The PDK used here is IHP SG13G2 with a modified .lib file: the timing, capacitance and power values were changed, while the .lef, .gds and wire RC files are unchanged. All results below are for the modified .lib, and differ from what the original PDK gives.

[src/rtl/alu_pkg.sv]
// Shared definitions for the ALU arbiter: operand width, ALU control codes,
// legality check and arbiter FSM state encoding.
package alu_pkg;

   localparam int ALU_W = 64;

   localparam logic [3:0] ALU_AND   = 4'b0000;
   localparam logic [3:0] ALU_OR    = 4'b0001;
   localparam logic [3:0] ALU_ADD   = 4'b0010;
   localparam logic [3:0] ALU_SUB   = 4'b0110;
   localparam logic [3:0] ALU_PASSB = 4'b0111;
   localparam logic [3:0] ALU_NOR   = 4'b1100;

   typedef enum logic [1:0] {
      ST_IDLE = 2'd0,
      ST_EXEC = 2'd1,
      ST_RESP = 2'd2
   } arb_state_e;

   function automatic logic alu_ctrl_legal(input logic [3:0] ctrl);
      case (ctrl)
         ALU_AND, ALU_OR, ALU_ADD, ALU_SUB, ALU_PASSB, ALU_NOR: return 1'b1;
         default:                                               return 1'b0;
      endcase
   endfunction

endpackage

[src/rtl/rr_picker.sv]
// Combinational round-robin picker: first asserted request at or above the
// pointer, wrapping around. The pointer register is owned by the caller.
module rr_picker #(
   parameter int NUM_REQ = 4,
   parameter int IDX_W   = $clog2(NUM_REQ)
) (
   input  logic [NUM_REQ-1:0] req_i,
   input  logic [IDX_W-1:0]   ptr_i,
   output logic [NUM_REQ-1:0] grant_o,
   output logic [IDX_W-1:0]   idx_o,
   output logic               valid_o
);

   always_comb begin
      int  cand;
      logic found;
      grant_o = '0;
      idx_o   = '0;
      found   = 1'b0;
      cand    = 0;
      for (int k = 0; k < NUM_REQ; k++) begin
         cand = (int'(ptr_i) + k) % NUM_REQ;
         if (!found && req_i[IDX_W'(cand)]) begin
            found                  = 1'b1;
            grant_o[IDX_W'(cand)]  = 1'b1;
            idx_o                  = IDX_W'(cand);
         end
      end
      valid_o = found;
   end

endmodule

[src/rtl/alu_arbiter.sv]
// Round-robin front end for one shared combinational ALU: accepts one op at a
// time, drives the ALU from registered operands and returns a tagged response.
module alu_arbiter
   import alu_pkg::*;
#(
   parameter int NUM_REQ = 4,
   parameter int DATA_W  = ALU_W,
   parameter int ID_W    = 2
) (
   input  logic                      clk,
   input  logic                      rst_n,
   input  logic [NUM_REQ-1:0]        req_valid,
   output logic [NUM_REQ-1:0]        req_ready,
   input  logic [NUM_REQ*DATA_W-1:0] req_src1,
   input  logic [NUM_REQ*DATA_W-1:0] req_src2,
   input  logic [NUM_REQ*4-1:0]      req_ctrl,
   output logic [DATA_W-1:0]         alu_src1,
   output logic [DATA_W-1:0]         alu_src2,
   output logic [3:0]                alu_ctrl,
   input  logic [DATA_W-1:0]         alu_result,
   input  logic                      alu_zero,
   output logic                      rsp_valid,
   input  logic                      rsp_ready,
   output logic [ID_W-1:0]           rsp_id,
   output logic [DATA_W-1:0]         rsp_result,
   output logic                      rsp_zero,
   output logic                      rsp_err
);

   arb_state_e          state_q;
   logic [ID_W-1:0]     ptr_q;
   logic [DATA_W-1:0]   op_src1_q;
   logic [DATA_W-1:0]   op_src2_q;
   logic [3:0]          op_ctrl_q;
   logic [ID_W-1:0]     op_id_q;
   logic                rsp_valid_q;
   logic [ID_W-1:0]     rsp_id_q;
   logic [DATA_W-1:0]   rsp_result_q;
   logic                rsp_zero_q;
   logic                rsp_err_q;

   logic [DATA_W-1:0]   src1_arr [NUM_REQ];
   logic [DATA_W-1:0]   src2_arr [NUM_REQ];
   logic [3:0]          ctrl_arr [NUM_REQ];

   logic [NUM_REQ-1:0]  pick_grant;
   logic [ID_W-1:0]     pick_idx;
   logic                pick_any;
   logic                arb_en;
   logic                accept;
   logic                op_legal;
   logic [ID_W-1:0]     ptr_d;

   for (genvar gi = 0; gi < NUM_REQ; gi++) begin : g_unpack
      assign src1_arr[gi] = req_src1[gi*DATA_W +: DATA_W];
      assign src2_arr[gi] = req_src2[gi*DATA_W +: DATA_W];
      assign ctrl_arr[gi] = req_ctrl[gi*4 +: 4];
   end

   rr_picker #(
      .NUM_REQ (NUM_REQ),
      .IDX_W   (ID_W)
   ) u_picker (
      .req_i   (req_valid),
      .ptr_i   (ptr_q),
      .grant_o (pick_grant),
      .idx_o   (pick_idx),
      .valid_o (pick_any)
   );

   // Arbitration is open when idle, or when the pending response retires this cycle.
   assign arb_en    = (state_q == ST_IDLE) || ((state_q == ST_RESP) && rsp_ready);
   assign req_ready = (rst_n && arb_en) ? pick_grant : '0;
   assign accept    = arb_en && pick_any;
   assign ptr_d     = (pick_idx == ID_W'(NUM_REQ - 1)) ? '0 : pick_idx + ID_W'(1);
   assign op_legal  = alu_ctrl_legal(op_ctrl_q);

   assign alu_src1   = op_src1_q;
   assign alu_src2   = op_src2_q;
   assign alu_ctrl   = op_ctrl_q;
   assign rsp_valid  = rsp_valid_q;
   assign rsp_id     = rsp_id_q;
   assign rsp_result = rsp_result_q;
   assign rsp_zero   = rsp_zero_q;
   assign rsp_err    = rsp_err_q;

   always_ff @(posedge clk or negedge rst_n) begin
      if (!rst_n) begin
         state_q      <= ST_IDLE;
         ptr_q        <= '0;
         op_src1_q    <= '0;
         op_src2_q    <= '0;
         op_ctrl_q    <= '0;
         op_id_q      <= '0;
         rsp_valid_q  <= 1'b0;
         rsp_id_q     <= '0;
         rsp_result_q <= '0;
         rsp_zero_q   <= 1'b0;
         rsp_err_q    <= 1'b0;
      end else begin
         if (accept) begin
            op_src1_q <= src1_arr[pick_idx];
            op_src2_q <= src2_arr[pick_idx];
            op_ctrl_q <= ctrl_arr[pick_idx];
            op_id_q   <= pick_idx;
            ptr_q     <= ptr_d;
         end
         case (state_q)
            ST_IDLE: begin
               if (accept) state_q <= ST_EXEC;
            end
            ST_EXEC: begin
               // An unrecognised code leaves the ALU output meaningless, so report a clean error.
               rsp_valid_q  <= 1'b1;
               rsp_id_q     <= op_id_q;
               rsp_result_q <= op_legal ? alu_result : '0;
               rsp_zero_q   <= op_legal ? alu_zero : 1'b1;
               rsp_err_q    <= ~op_legal;
               state_q      <= ST_RESP;
            end
            ST_RESP: begin
               if (rsp_ready) begin
                  rsp_valid_q <= 1'b0;
                  state_q     <= accept ? ST_EXEC : ST_IDLE;
               end
            end
            default: state_q <= ST_IDLE;
         endcase
      end
   end

endmodule
[config.mk]
export PLATFORM = ihp-sg13g2
export DESIGN_NAME = alu_arbiter
export DESIGN_NICKNAME = d
export VERILOG_FILES = /design/src/rtl/alu_pkg.sv /design/src/rtl/rr_picker.sv /design/src/rtl/alu_arbiter.sv
export SDC_FILE = /design/constraint.sdc
export NUM_CORES = 1
export LEC_CHECK = 0
export ABC_AREA = 1
export BUFFER_PORTS_ARGS = -buffer_cell sg13g2_buf_2
export CAP_MARGIN = 20
export CORE_AREA = 18 18 255 258
export DETAILED_ROUTE_END_ITERATION = 8
export DIE_AREA = 0 0 273 276
export GPL_TIMING_DRIVEN = 0
export LIB_FILES = /design/modified/sg13g2_stdcell_typ_1p20V_25C.lib
export PLACE_DENSITY = 0.78
export SLEW_MARGIN = 20
export SYNTH_ARGS = -nofsm -noshare
export SYNTH_HDL_FRONTEND = slang
export SYNTH_SLANG_ARGS = --single-unit
[constraint.sdc]
create_clock -name clk -period 1.5 [get_ports clk]
set_clock_uncertainty 0.05 [all_clocks]
set_input_delay 0.3 -clock clk [delete_from_list [all_inputs] [get_ports clk]]
set_output_delay 0.3 -clock clk [all_outputs]
set_load 0.005 [all_outputs]
[ihp-sg13g2_excerpts/config.mk]
# Some lines of ihp-sg13g2/config.mk
# The design's config.mk overrides what is set with ?=.
export DONT_USE_CELLS += \
sg13g2_lgcp_1 \
sg13g2_sighold \
sg13g2_slgcp_1 \
sg13g2_dfrbp_2
export IO_PLACER_V ?= Metal2
export IO_PLACER_H ?= Metal3
export MIN_ROUTING_LAYER    ?= Metal2
export MAX_ROUTING_LAYER    ?= Metal5
[ihp-sg13g2_excerpts/tech.lef]
# Some lines of ihp-sg13g2/lef/sg13g2_tech.lef
LAYER Metal1
  TYPE ROUTING ;
  DIRECTION HORIZONTAL ;
  PITCH 0.42 ;
  WIDTH 0.16 ;
END Metal1
LAYER Metal2
  TYPE ROUTING ;
  DIRECTION VERTICAL ;
  PITCH 0.48 ;
  WIDTH 0.20 ;
END Metal2
LAYER Metal3
  TYPE ROUTING ;
  DIRECTION HORIZONTAL ;
  PITCH 0.42 ;
  WIDTH 0.20 ;
END Metal3
LAYER Metal4
  TYPE ROUTING ;
  DIRECTION VERTICAL ;
  PITCH 0.48 ;
  WIDTH 0.20 ;
END Metal4
LAYER Metal5
  TYPE ROUTING ;
  DIRECTION HORIZONTAL ;
  PITCH 0.42 ;
  WIDTH 0.20 ;
END Metal5
# Some lines of ihp-sg13g2/lef/sg13g2_stdcell.lef
SITE CoreSite
  CLASS CORE ;
  SIZE 0.48 BY 3.78 ;
END CoreSite
[ihp-sg13g2_excerpts/setRC.tcl]
# Some lines of ihp-sg13g2/setRC.tcl
# kohm/um and pF/um, for estimates until the routed wires are extracted.
set_layer_rc -layer Metal2 -resistance 2.53519E-03 -capacitance 1.69121E-04
set_layer_rc -layer Metal3 -resistance 1.54329E-03 -capacitance 1.82832E-04
set_layer_rc -layer Metal4 -resistance 6.31424E-04 -capacitance 1.66454E-04
set_layer_rc -layer Metal5 -resistance 6.84051E-04 -capacitance 8.57431E-05
set_wire_rc -signal -resistance 2.07259E-03 -capacitance 1.73072E-04
set_wire_rc -clock -resistance 2.48603E-03 -capacitance 1.44812E-04
[ihp-sg13g2_excerpts/modified/cells.lib]
/* modified .lib (not the original values) */
/* An excerpt, not the whole library; the values are the modified ones that the flow read. Cells:
   for some kinds of gate, the type with the most instances after synthesis. It also covers part of
   the worst setup path after layout. Delay tables are given for some arcs of that path, cut to the
   rows and columns near its slews and loads. The other tables are samples, cut to their first index
   points. Everything else is left out. */
/* /design/modified/sg13g2_stdcell_typ_1p20V_25C.lib (modified) */
library (sg13g2_stdcell_typ_1p20V_25C) {
  delay_model : table_lookup;
  capacitive_load_unit (1,pf);
  leakage_power_unit : "1pW";
  time_unit : "1ns";
  voltage_unit : "1V";
  nom_voltage : 1.2;
  power_lut_template (POWER_7x7ds1) {
    variable_1 : input_transition_time;
    variable_2 : total_output_net_capacitance;
  }
  lu_table_template (TIMING_DELAY_7x7ds1) {
    variable_1 : input_net_transition;
    variable_2 : total_output_net_capacitance;
  }
  power_lut_template (passive_POWER_7x1ds1) {
    variable_1 : input_transition_time;
  }
  cell (sg13g2_a21oi_1) {
    area : 9.072;
    cell_leakage_power : 148.82;
    pin (Y) {
      direction : "output";
      function : "!((A1*A2)+B1)";
      timing () {
        related_pin : "A1";
        timing_sense : negative_unate;
        timing_type : combinational;
        cell_fall (TIMING_DELAY_7x7ds1) {
          index_1 ("0.0186, 0.0966, 0.174");
          index_2 ("0.001, 0.0234");
          values ( \
            "0.0225077, 0.0765379", \
            "0.0391206, 0.100484", \
            "0.0495138, 0.121545" \
          );
        }
      }
      internal_power () {
        related_pin : "B1";
        rise_power (POWER_7x7ds1) {
          index_1 ("0.0186, 0.0966");
          index_2 ("0.001, 0.0234");
          values ( \
            "0.00200635, 0.00240666", \
            "0.00195317, 0.00218401" \
          );
        }
      }
    }
    pin (A1) {
      direction : "input";
      capacitance : 0.00343587;
    }
    pin (A2) {
      direction : "input";
      capacitance : 0.00347642;
    }
    pin (B1) {
      direction : "input";
      capacitance : 0.00328125;
    }
  }
  cell (sg13g2_buf_16) {
    area : 45.36;
    pin (X) {
      direction : "output";
      function : "A";
      timing () {
        related_pin : "A";
        timing_sense : positive_unate;
        timing_type : combinational;
        cell_fall (TIMING_DELAY_7x7ds1) {
          index_1 ("0.0186, 0.0966");
          index_2 ("0.001, 0.3744");
          values ( \
            "0.0643854, 0.132151", \
            "0.10216, 0.171246" \
          );
        }
      }
    }
    pin (A) {
      direction : "input";
      capacitance : 0.0196074;
    }
  }
  cell (sg13g2_buf_8) {
    area : 23.5872;
    cell_leakage_power : 491.81;
    pin (X) {
      direction : "output";
      function : "A";
    }
    pin (A) {
      direction : "input";
      capacitance : 0.00985065;
    }
  }
  cell (sg13g2_dfrbpq_1) {
    area : 48.9888;
    cell_leakage_power : 331.835;
    pin (Q) {
      direction : "output";
      function : "IQ";
    }
    pin (CLK) {
      direction : "input";
      capacitance : 0.00365598;
      internal_power () {
        rise_power (passive_POWER_7x1ds1) {
          index_1 ("0.0186, 0.0966");
          values ( \
            "0.0146922, 0.0141785" \
          );
        }
      }
    }
    pin (D) {
      direction : "input";
      capacitance : 0.0018739;
    }
    pin (RESET_B) {
      direction : "input";
      capacitance : 0.00671439;
    }
    ff (IQ,IQN) {
      clear : "RESET_B'";
      clocked_on : "CLK";
      next_state : "D";
    }
  }
  cell (sg13g2_dfrbpq_2) {
    area : 50.8032;
    pin (Q) {
      direction : "output";
      function : "IQ";
      timing () {
        related_pin : "CLK";
        timing_sense : non_unate;
        timing_type : rising_edge;
        cell_fall (TIMING_DELAY_7x7ds1) {
          index_1 ("0.0186, 0.0966, 0.174");
          index_2 ("0.001, 0.0468");
          values ( \
            "0.170132, 0.233752", \
            "0.20846, 0.272007", \
            "0.234282, 0.297824" \
          );
        }
      }
    }
    pin (CLK) {
      direction : "input";
      capacitance : 0.00366836;
    }
    pin (D) {
      direction : "input";
      capacitance : 0.00187873;
    }
    pin (RESET_B) {
      direction : "input";
      capacitance : 0.00677255;
    }
    ff (IQ,IQN) {
      clear : "RESET_B'";
      clocked_on : "CLK";
      next_state : "D";
    }
  }
  cell (sg13g2_inv_1) {
    area : 5.4432;
    cell_leakage_power : 47.2524;
    pin (Y) {
      direction : "output";
      function : "!(A)";
      timing () {
        related_pin : "A";
        timing_sense : negative_unate;
        timing_type : combinational;
        cell_rise (TIMING_DELAY_7x7ds1) {
          index_1 ("0.0186, 0.0966");
          index_2 ("0.001, 0.0234");
          values ( \
            "0.01748, 0.0721624", \
            "0.0338584, 0.108272" \
          );
        }
      }
    }
    pin (A) {
      direction : "input";
      capacitance : 0.00395708;
    }
  }
  cell (sg13g2_mux2_1) {
    area : 18.144;
    cell_leakage_power : 298.07;
    pin (X) {
      direction : "output";
      function : "(!S*A0)+(S*A1)";
      timing () {
        related_pin : "A0";
        timing_sense : positive_unate;
        timing_type : combinational;
        cell_rise (TIMING_DELAY_7x7ds1) {
          index_1 ("0.0186, 0.0966, 0.174");
          index_2 ("0.001, 0.0234, 0.039");
          values ( \
            "0.0466575, 0.0883638, 0.114579", \
            "0.0676308, 0.109534, 0.135806", \
            "0.081903, 0.124333, 0.15069" \
          );
        }
      }
    }
    pin (A0) {
      direction : "input";
      capacitance : 0.00264152;
    }
    pin (A1) {
      direction : "input";
      capacitance : 0.00274038;
    }
    pin (S) {
      direction : "input";
      capacitance : 0.00479779;
    }
  }
  cell (sg13g2_nand2b_1) {
    area : 9.072;
    cell_leakage_power : 150.483;
    pin (Y) {
      direction : "output";
      function : "!(!A_N*B)";
      timing () {
        related_pin : "B";
        timing_sense : negative_unate;
        timing_type : combinational;
        cell_fall (TIMING_DELAY_7x7ds1) {
          index_1 ("0.0186, 0.0966, 0.174");
          index_2 ("0.001, 0.0234");
          values ( \
            "0.0287701, 0.100705", \
            "0.0464885, 0.127654", \
            "0.0573237, 0.151112" \
          );
        }
      }
      internal_power () {
        related_pin : "B";
        rise_power (POWER_7x7ds1) {
          index_1 ("0.0186, 0.0966");
          index_2 ("0.001, 0.0234, 0.039");
          values ( \
            "0.00167041, 0.00179559, 0.00177418", \
            "0.00155212, 0.00168775, 0.0017075" \
          );
        }
      }
    }
    pin (A_N) {
      direction : "input";
      capacitance : 0.00242155;
    }
    pin (B) {
      direction : "input";
      capacitance : 0.0032674;
    }
  }
  cell (sg13g2_nor2_2) {
    area : 10.8864;
    pin (Y) {
      direction : "output";
      function : "!(A+B)";
      timing () {
        related_pin : "B";
        timing_sense : negative_unate;
        timing_type : combinational;
        cell_rise (TIMING_DELAY_7x7ds1) {
          index_1 ("0.0186, 0.0966");
          index_2 ("0.001, 0.0234");
          values ( \
            "0.028576, 0.0913718", \
            "0.0474581, 0.122583" \
          );
        }
      }
    }
    pin (A) {
      direction : "input";
      capacitance : 0.00655775;
    }
    pin (B) {
      direction : "input";
      capacitance : 0.00633288;
    }
  }
  cell (sg13g2_nor2b_1) {
    area : 9.072;
    cell_leakage_power : 93.7858;
    pin (Y) {
      direction : "output";
      function : "!(A+!B_N)";
    }
    pin (A) {
      direction : "input";
      capacitance : 0.00330353;
    }
    pin (B_N) {
      direction : "input";
      capacitance : 0.0025605;
    }
  }
  cell (sg13g2_o21ai_1) {
    area : 9.072;
    cell_leakage_power : 97.5128;
    pin (Y) {
      direction : "output";
      function : "!((A1+A2)*B1)";
      timing () {
        related_pin : "A1";
        timing_sense : negative_unate;
        timing_type : combinational;
        cell_rise (TIMING_DELAY_7x7ds1) {
          index_1 ("0.0186, 0.0966, 0.174");
          index_2 ("0.001, 0.0234, 0.039");
          values ( \
            "0.0441154, 0.147594, 0.218449", \
            "0.0629299, 0.168981, 0.240024", \
            "0.0751634, 0.187285, 0.258587" \
          );
        }
      }
    }
    pin (A1) {
      direction : "input";
      capacitance : 0.00350641;
    }
    pin (A2) {
      direction : "input";
      capacitance : 0.00347422;
    }
    pin (B1) {
      direction : "input";
      capacitance : 0.00333802;
    }
  }
  cell (sg13g2_tielo) {
    area : 7.2576;
    cell_leakage_power : 59.005;
    pin (L_LO) {
      direction : "output";
      function : "0";
    }
  }
  cell (sg13g2_xnor2_1) {
    area : 14.5152;
    cell_leakage_power : 204.505;
    pin (Y) {
      direction : "output";
      function : "!(A^B)";
      timing () {
        related_pin : "A";
        timing_sense : non_unate;
        timing_type : combinational;
        cell_rise (TIMING_DELAY_7x7ds1) {
          index_1 ("0.0186, 0.0966, 0.174");
          index_2 ("0.0234, 0.039");
          values ( \
            "0.13049, 0.193443", \
            "0.153008, 0.216215", \
            "0.172457, 0.23621" \
          );
        }
      }
    }
    pin (A) {
      direction : "input";
      capacitance : 0.00556557;
    }
    pin (B) {
      direction : "input";
      capacitance : 0.00503743;
    }
  }
}
# results with the modified .lib
; ---- Use of the excerpt's cells after synthesis
[synth_cell_usage]
columns = cell, count, area_um2
row1 = nand2b_1, 302, 2739.7
row2 = a21oi_1, 288, 2612.7
row3 = dfrbpq_1, 207, 10140.7
row4 = inv_1, 202, 1099.5
row5 = nor2b_1, 158, 1433.4
row6 = buf_8, 59, 1391.6
row7 = o21ai_1, 31, 281.2
row8 = buf_16, 5, 226.8
row9 = mux2_1, 2, 36.3
row10 = xnor2_1, 1, 14.5
row11 = tielo, 1, 7.3
row12 = types not in the excerpt (13), 576, 5014.9
row13 = total, 1832, 24998.7

; ---- Cell delays on the worst setup path of the routed design
; Extracted parasitics: loads include the wires, and delays are computed at the effective capacitance, not at the whole load.
[layout_path_start]
kind = register to output
launch_clock_arrival_ns = 0.3260
[layout_path_arcs]
columns = cell, arc, edge_in_out, wire_delay_in_ns, input_slew_ns, load_cap_pF, cell_delay_ns, out_arrival_ns
row1 = dfrbpq_2, CLK -> Q, rise -> fall, 0.0000, 0.0292, 0.0197, 0.2012, 0.5272
row2 = buf_8, A -> X, fall -> fall, 0.0003, 0.0437, 0.0258, 0.0854, 0.6129
row3 = buf_16, A -> X, fall -> fall, 0.0003, 0.0260, 0.0351, 0.0741, 0.6873
row4 = xnor2_1, A -> Y, fall -> rise, 0.0003, 0.0230, 0.0243, 0.1354, 0.8230
row5 = nand2b_2, A_N -> Y, rise -> rise, 0.0002, 0.1584, 0.0156, 0.1145, 0.9377
row6 = nand2_2, A -> Y, rise -> fall, 0.0003, 0.0393, 0.0179, 0.0550, 0.9930
row7 = nor2_2, B -> Y, fall -> rise, 0.0002, 0.0500, 0.0167, 0.0836, 1.0768
row8 = a21oi_1, A1 -> Y, rise -> fall, 0.0001, 0.0806, 0.0046, 0.0453, 1.1221
row9 = a22oi_1, A1 -> Y, fall -> rise, 0.0000, 0.0318, 0.0108, 0.0666, 1.1888
row10 = nand2b_1, B -> Y, rise -> fall, 0.0001, 0.0750, 0.0084, 0.0675, 1.2564
row11 = inv_1, A -> Y, fall -> rise, 0.0001, 0.0493, 0.0063, 0.0388, 1.2952
row12 = buf_2, A -> X, rise -> rise, 0.0001, 0.0324, 0.0206, 0.0945, 1.3898
[layout_capture]
t_arrival_ns = 1.3904
t_required_ns = 1.1500
path_slack_ns = -0.2404

# results with the modified .lib
==> results.sh <==
export IMPL_critPathMaxFanout=7
export IMPL_wirelength_um=107000
export IMPL_synth_top_cell_area_share_pct=40.6
export IMPL_fp_row_count=63
export IMPL_synthCells=1832
export IMPL_worst_hold_slack_ns=0.0703
export IMPL_fin_ws_ns=-0.240
export IMPL_grt_pass1_wl_um=145000
export IMPL_clockBufferDepth=3
export IMPL_core_area_mm2=0.0564
export IMPL_cp_arrival_ns=1.39
export IMPL_cts_reportedPaths_clkPinSlew_ns=0.03
export IMPL_crit_path_top_delay_cell="dfrbpq_2"
export IMPL_cts_hold_buf=0
export IMPL_clk_latency_ns=0.33
export IMPL_die_area_mm2=0.0753
export IMPL_die_w_um=273
export IMPL_cp_data_required_time_ns=1.15
export IMPL_violations="setup timing"
export IMPL_r2r_end="alu_src1[57]"
export IMPL_r2r_start="ptr_q[0]"
export IMPL_antenna_cells=0
export IMPL_whs_path_depth=2
export IMPL_ys_top_cells_by_area="dfrbpq_1, nand2b_1, a21oi_1, nand2_1, nor2b_1"
export IMPL_place_gp_congestion=0.669
export IMPL_path_cells="buf_8 > buf_16 > xnor2_1 > nand2b_2 > nand2_2 > nor2_2 > a21oi_1 > a22oi_1 > nand2b_1 > inv_1 > buf_2"
export IMPL_nets=3497
export IMPL_reg2reg_depth=16
export IMPL_fmax_mhz=575
export IMPL_drc=0
export IMPL_syn_avg_cell_area_um2=13.6
export IMPL_drtAntennaViolNets=0
export IMPL_io_buffer_count=802
export IMPL_critical_path_class="flop to primary output"
export IMPL_grt_util_metal3_pct=28.7
export IMPL_vias=17500
export IMPL_finalMaxSlewViolations=0
export IMPL_top_usage_layer="Metal2"
export IMPL_dp_cells=2792
export IMPL_grt_pass1_vias=17000
export IMPL_numCtsBuffers=31
export IMPL_synth_seq_cells=207
export IMPL_dpl_hpwl_um=86500
export IMPL_cpPeakStageDelay_ns=0.20
export IMPL_reg2reg_slack_ns=-0.24
export IMPL_grt_use_metal4_pct=1.24
export IMPL_slew_headroom_pct=86.6
export IMPL_first_pass_iters=5
export IMPL_grt_antenna_before_repair=0
export IMPL_worstMarginPinSlew_ns=0.336
export IMPL_htree_levels=2
export IMPL_metal2_usage_pct=40.7
export IMPL_critPathCaptureType="primary output"
export IMPL_die_h_um=276
export IMPL_worstSetupStartpointType="flop"
export IMPL_min_from="alu_result[32]"
export IMPL_tns_ns=-18.91
export IMPL_synth_area_mm2=0.0250
export IMPL_crit_start="ptr_q[0]"
export IMPL_root_buffer="buf_8"
export IMPL_grt_max_degree=9
export IMPL_drv_cap=0
export IMPL_gr_total_overflow=0
export IMPL_stdcell_count=2898
export IMPL_ios=805
export IMPL_pre_cts_ws_ns=-1.21
export IMPL_hold_path_end="rsp_result[32]"
export IMPL_tritoncts="done"
export IMPL_syn2layout_area_growth_pct=61.4
export IMPL_min_period_over_period_pct=116
export IMPL_start_util_pct=44.4
export IMPL_period_needed_ns=1.74
export IMPL_tap_cells=0
export IMPL_rsz0062_at_grt="yes"
export IMPL_seq_area_frac_synth_pct=40.6
export IMPL_min_path_type="primary input to flop"
export IMPL_synth_top_area_cell="dfrbpq_1"
export IMPL_clock_sinks=207
export IMPL_grt_usage_pct=17.4
export IMPL_ys_types=24
export IMPL_dr_first_iter_drc_count=1421
export IMPL_routedWlPerCell_um=37.0
export IMPL_drv_fanout=0
export IMPL_synth_top_flop_cell="dfrbpq_1"
export IMPL_viasPerCell=6.02
export IMPL_yosysWarnings=1
export IMPL_setup_viol=145
export IMPL_hold_viol_final=0
export IMPL_layout_drive_gt1_share_pct=44.1
export IMPL_outcome="finished with violations"
-- metrics by stage --
stage	utilization, %	area, um2
2_1_floorplan	-	25000
3_3_place_gp	57.3	32300
3_5_place_dp	59.3	33400
4_1_cts	70.2	39500
5_1_grt	71.6	40300
6_report	71.6	40300
-- how the worst max path moves through the flow --
| stage | end | slack (ns) | depth (start not counted) |
|---|---|---|---|
| 2_1_floorplan | alu_src1[7] | 0.20 | 13 |
| 3_3_place_gp | req_ready[1] | -2.57 | 5 |
| 5_1_grt | req_ready[1] | -0.34 | 11 |
| 6_report | req_ready[1] | -0.24 | 11 |
| 4_1_cts | req_ready[1] | -0.22 | 12 |
| 3_5_place_dp | alu_src1[57] | -1.21 | 19 |
-- cells in the final DEF, fill, tap and decap left out --
cell and n:
buf_2 853, nand2b_1 296, dfrbpq_1 206, inv_1 199, nand2_1 191, a21oi_1 185, nor2b_1 158, nand3_1 137
buf_16 126, a21oi_2 105, buf_8 97, buf_1 96, a21o_1 68, nand2_2 58, nor2_1 43, o21ai_1 31
buf_4 22, nand2b_2 6, inv_2 4, a22oi_1 4, nor2_2 3, inv_8 2, mux2_1 2, tielo 2
xnor2_1 1, a221oi_1 1, inv_4 1, dfrbpq_2 1
-- layout make-up --
class / count / area [um2]
fill: 2549 / 16000
timing repair buffer: 1040 / 12400
multi-input combinational: 1289 / 12300
sequential: 207 / 10100
buffer: 121 / 2950
clock buffer: 33 / 1390
inverter: 205 / 1150
tie: 2 / 14.5
clock inverter: 1 / 5.44
-- per-layer routing --
| metal | routed length (um) | part of all wire [%] |
|---|---|---|
| Metal4 | 7630 | 7.1 |
| Metal3 | 49000 | 46 |
| Metal2 | 50100 | 47 |
| Metal5 | 333 | 0.31 |
-- Yosys cell counts, types with 2 or more instances --
library cell  number
a21oi_1          288
buf_16             5
buf_8             59
a21o_1            68
nor2b_1          158
a22oi_1            4
inv_1            202
nor2_1            46
o21ai_1           31
nand3_1          137
buf_4             18
nand2_1          245
mux2_1             2
nand2b_1         302
nand2_2            4
buf_2             15
buf_1             33
dfrbpq_1         207
inv_4              2
a21oi_2            2
-- state kept, by name, summed over array words and instances, names as in the netlist, 2 cells and up --
signal      count
alu_ctrl        4
alu_src1       64
alu_src2       64
op_id_q         2
ptr_q           2
rsp_id          2
rsp_result     64
state_q         2
-- timing repair --
action	in CTS	in global routing
pin swaps	130	66
gates resized for setup	534	118
gates cloned	0	0
endpoints found under the setup margin	186	171
hold endpoints to repair	0	0
setup buffers	65	21
-- cell families (layout without fill, tap and decap cells) --
kind of cell | after synthesis | count (layout) | synth area share, %
compound gates | 394 | 394 | 15.4
buf+inv | 335 | 1400 | 13.5
flops | 207 | 207 | 40.6
mux | 2 | 2 | 0.145
simple gates | 892 | 892 | 30.3
other cells | 1 | 2 | 0.0290
xor+xnor | 1 | 1 | 0.0581
-- worst max-delay path, delay by kind of cell (launching register included) --
family                    cells  cell delay [ns]
and+or+nand+nor               4             0.32
AOI/OAI and AO/OA             2             0.12
buffers and inverters         4             0.29
DFF                           1             0.20
xor gates and xnor gates      1             0.14
Power is not shown: default switching activity piles up to over one toggle a cycle in this logic, so the estimate is an artifact.
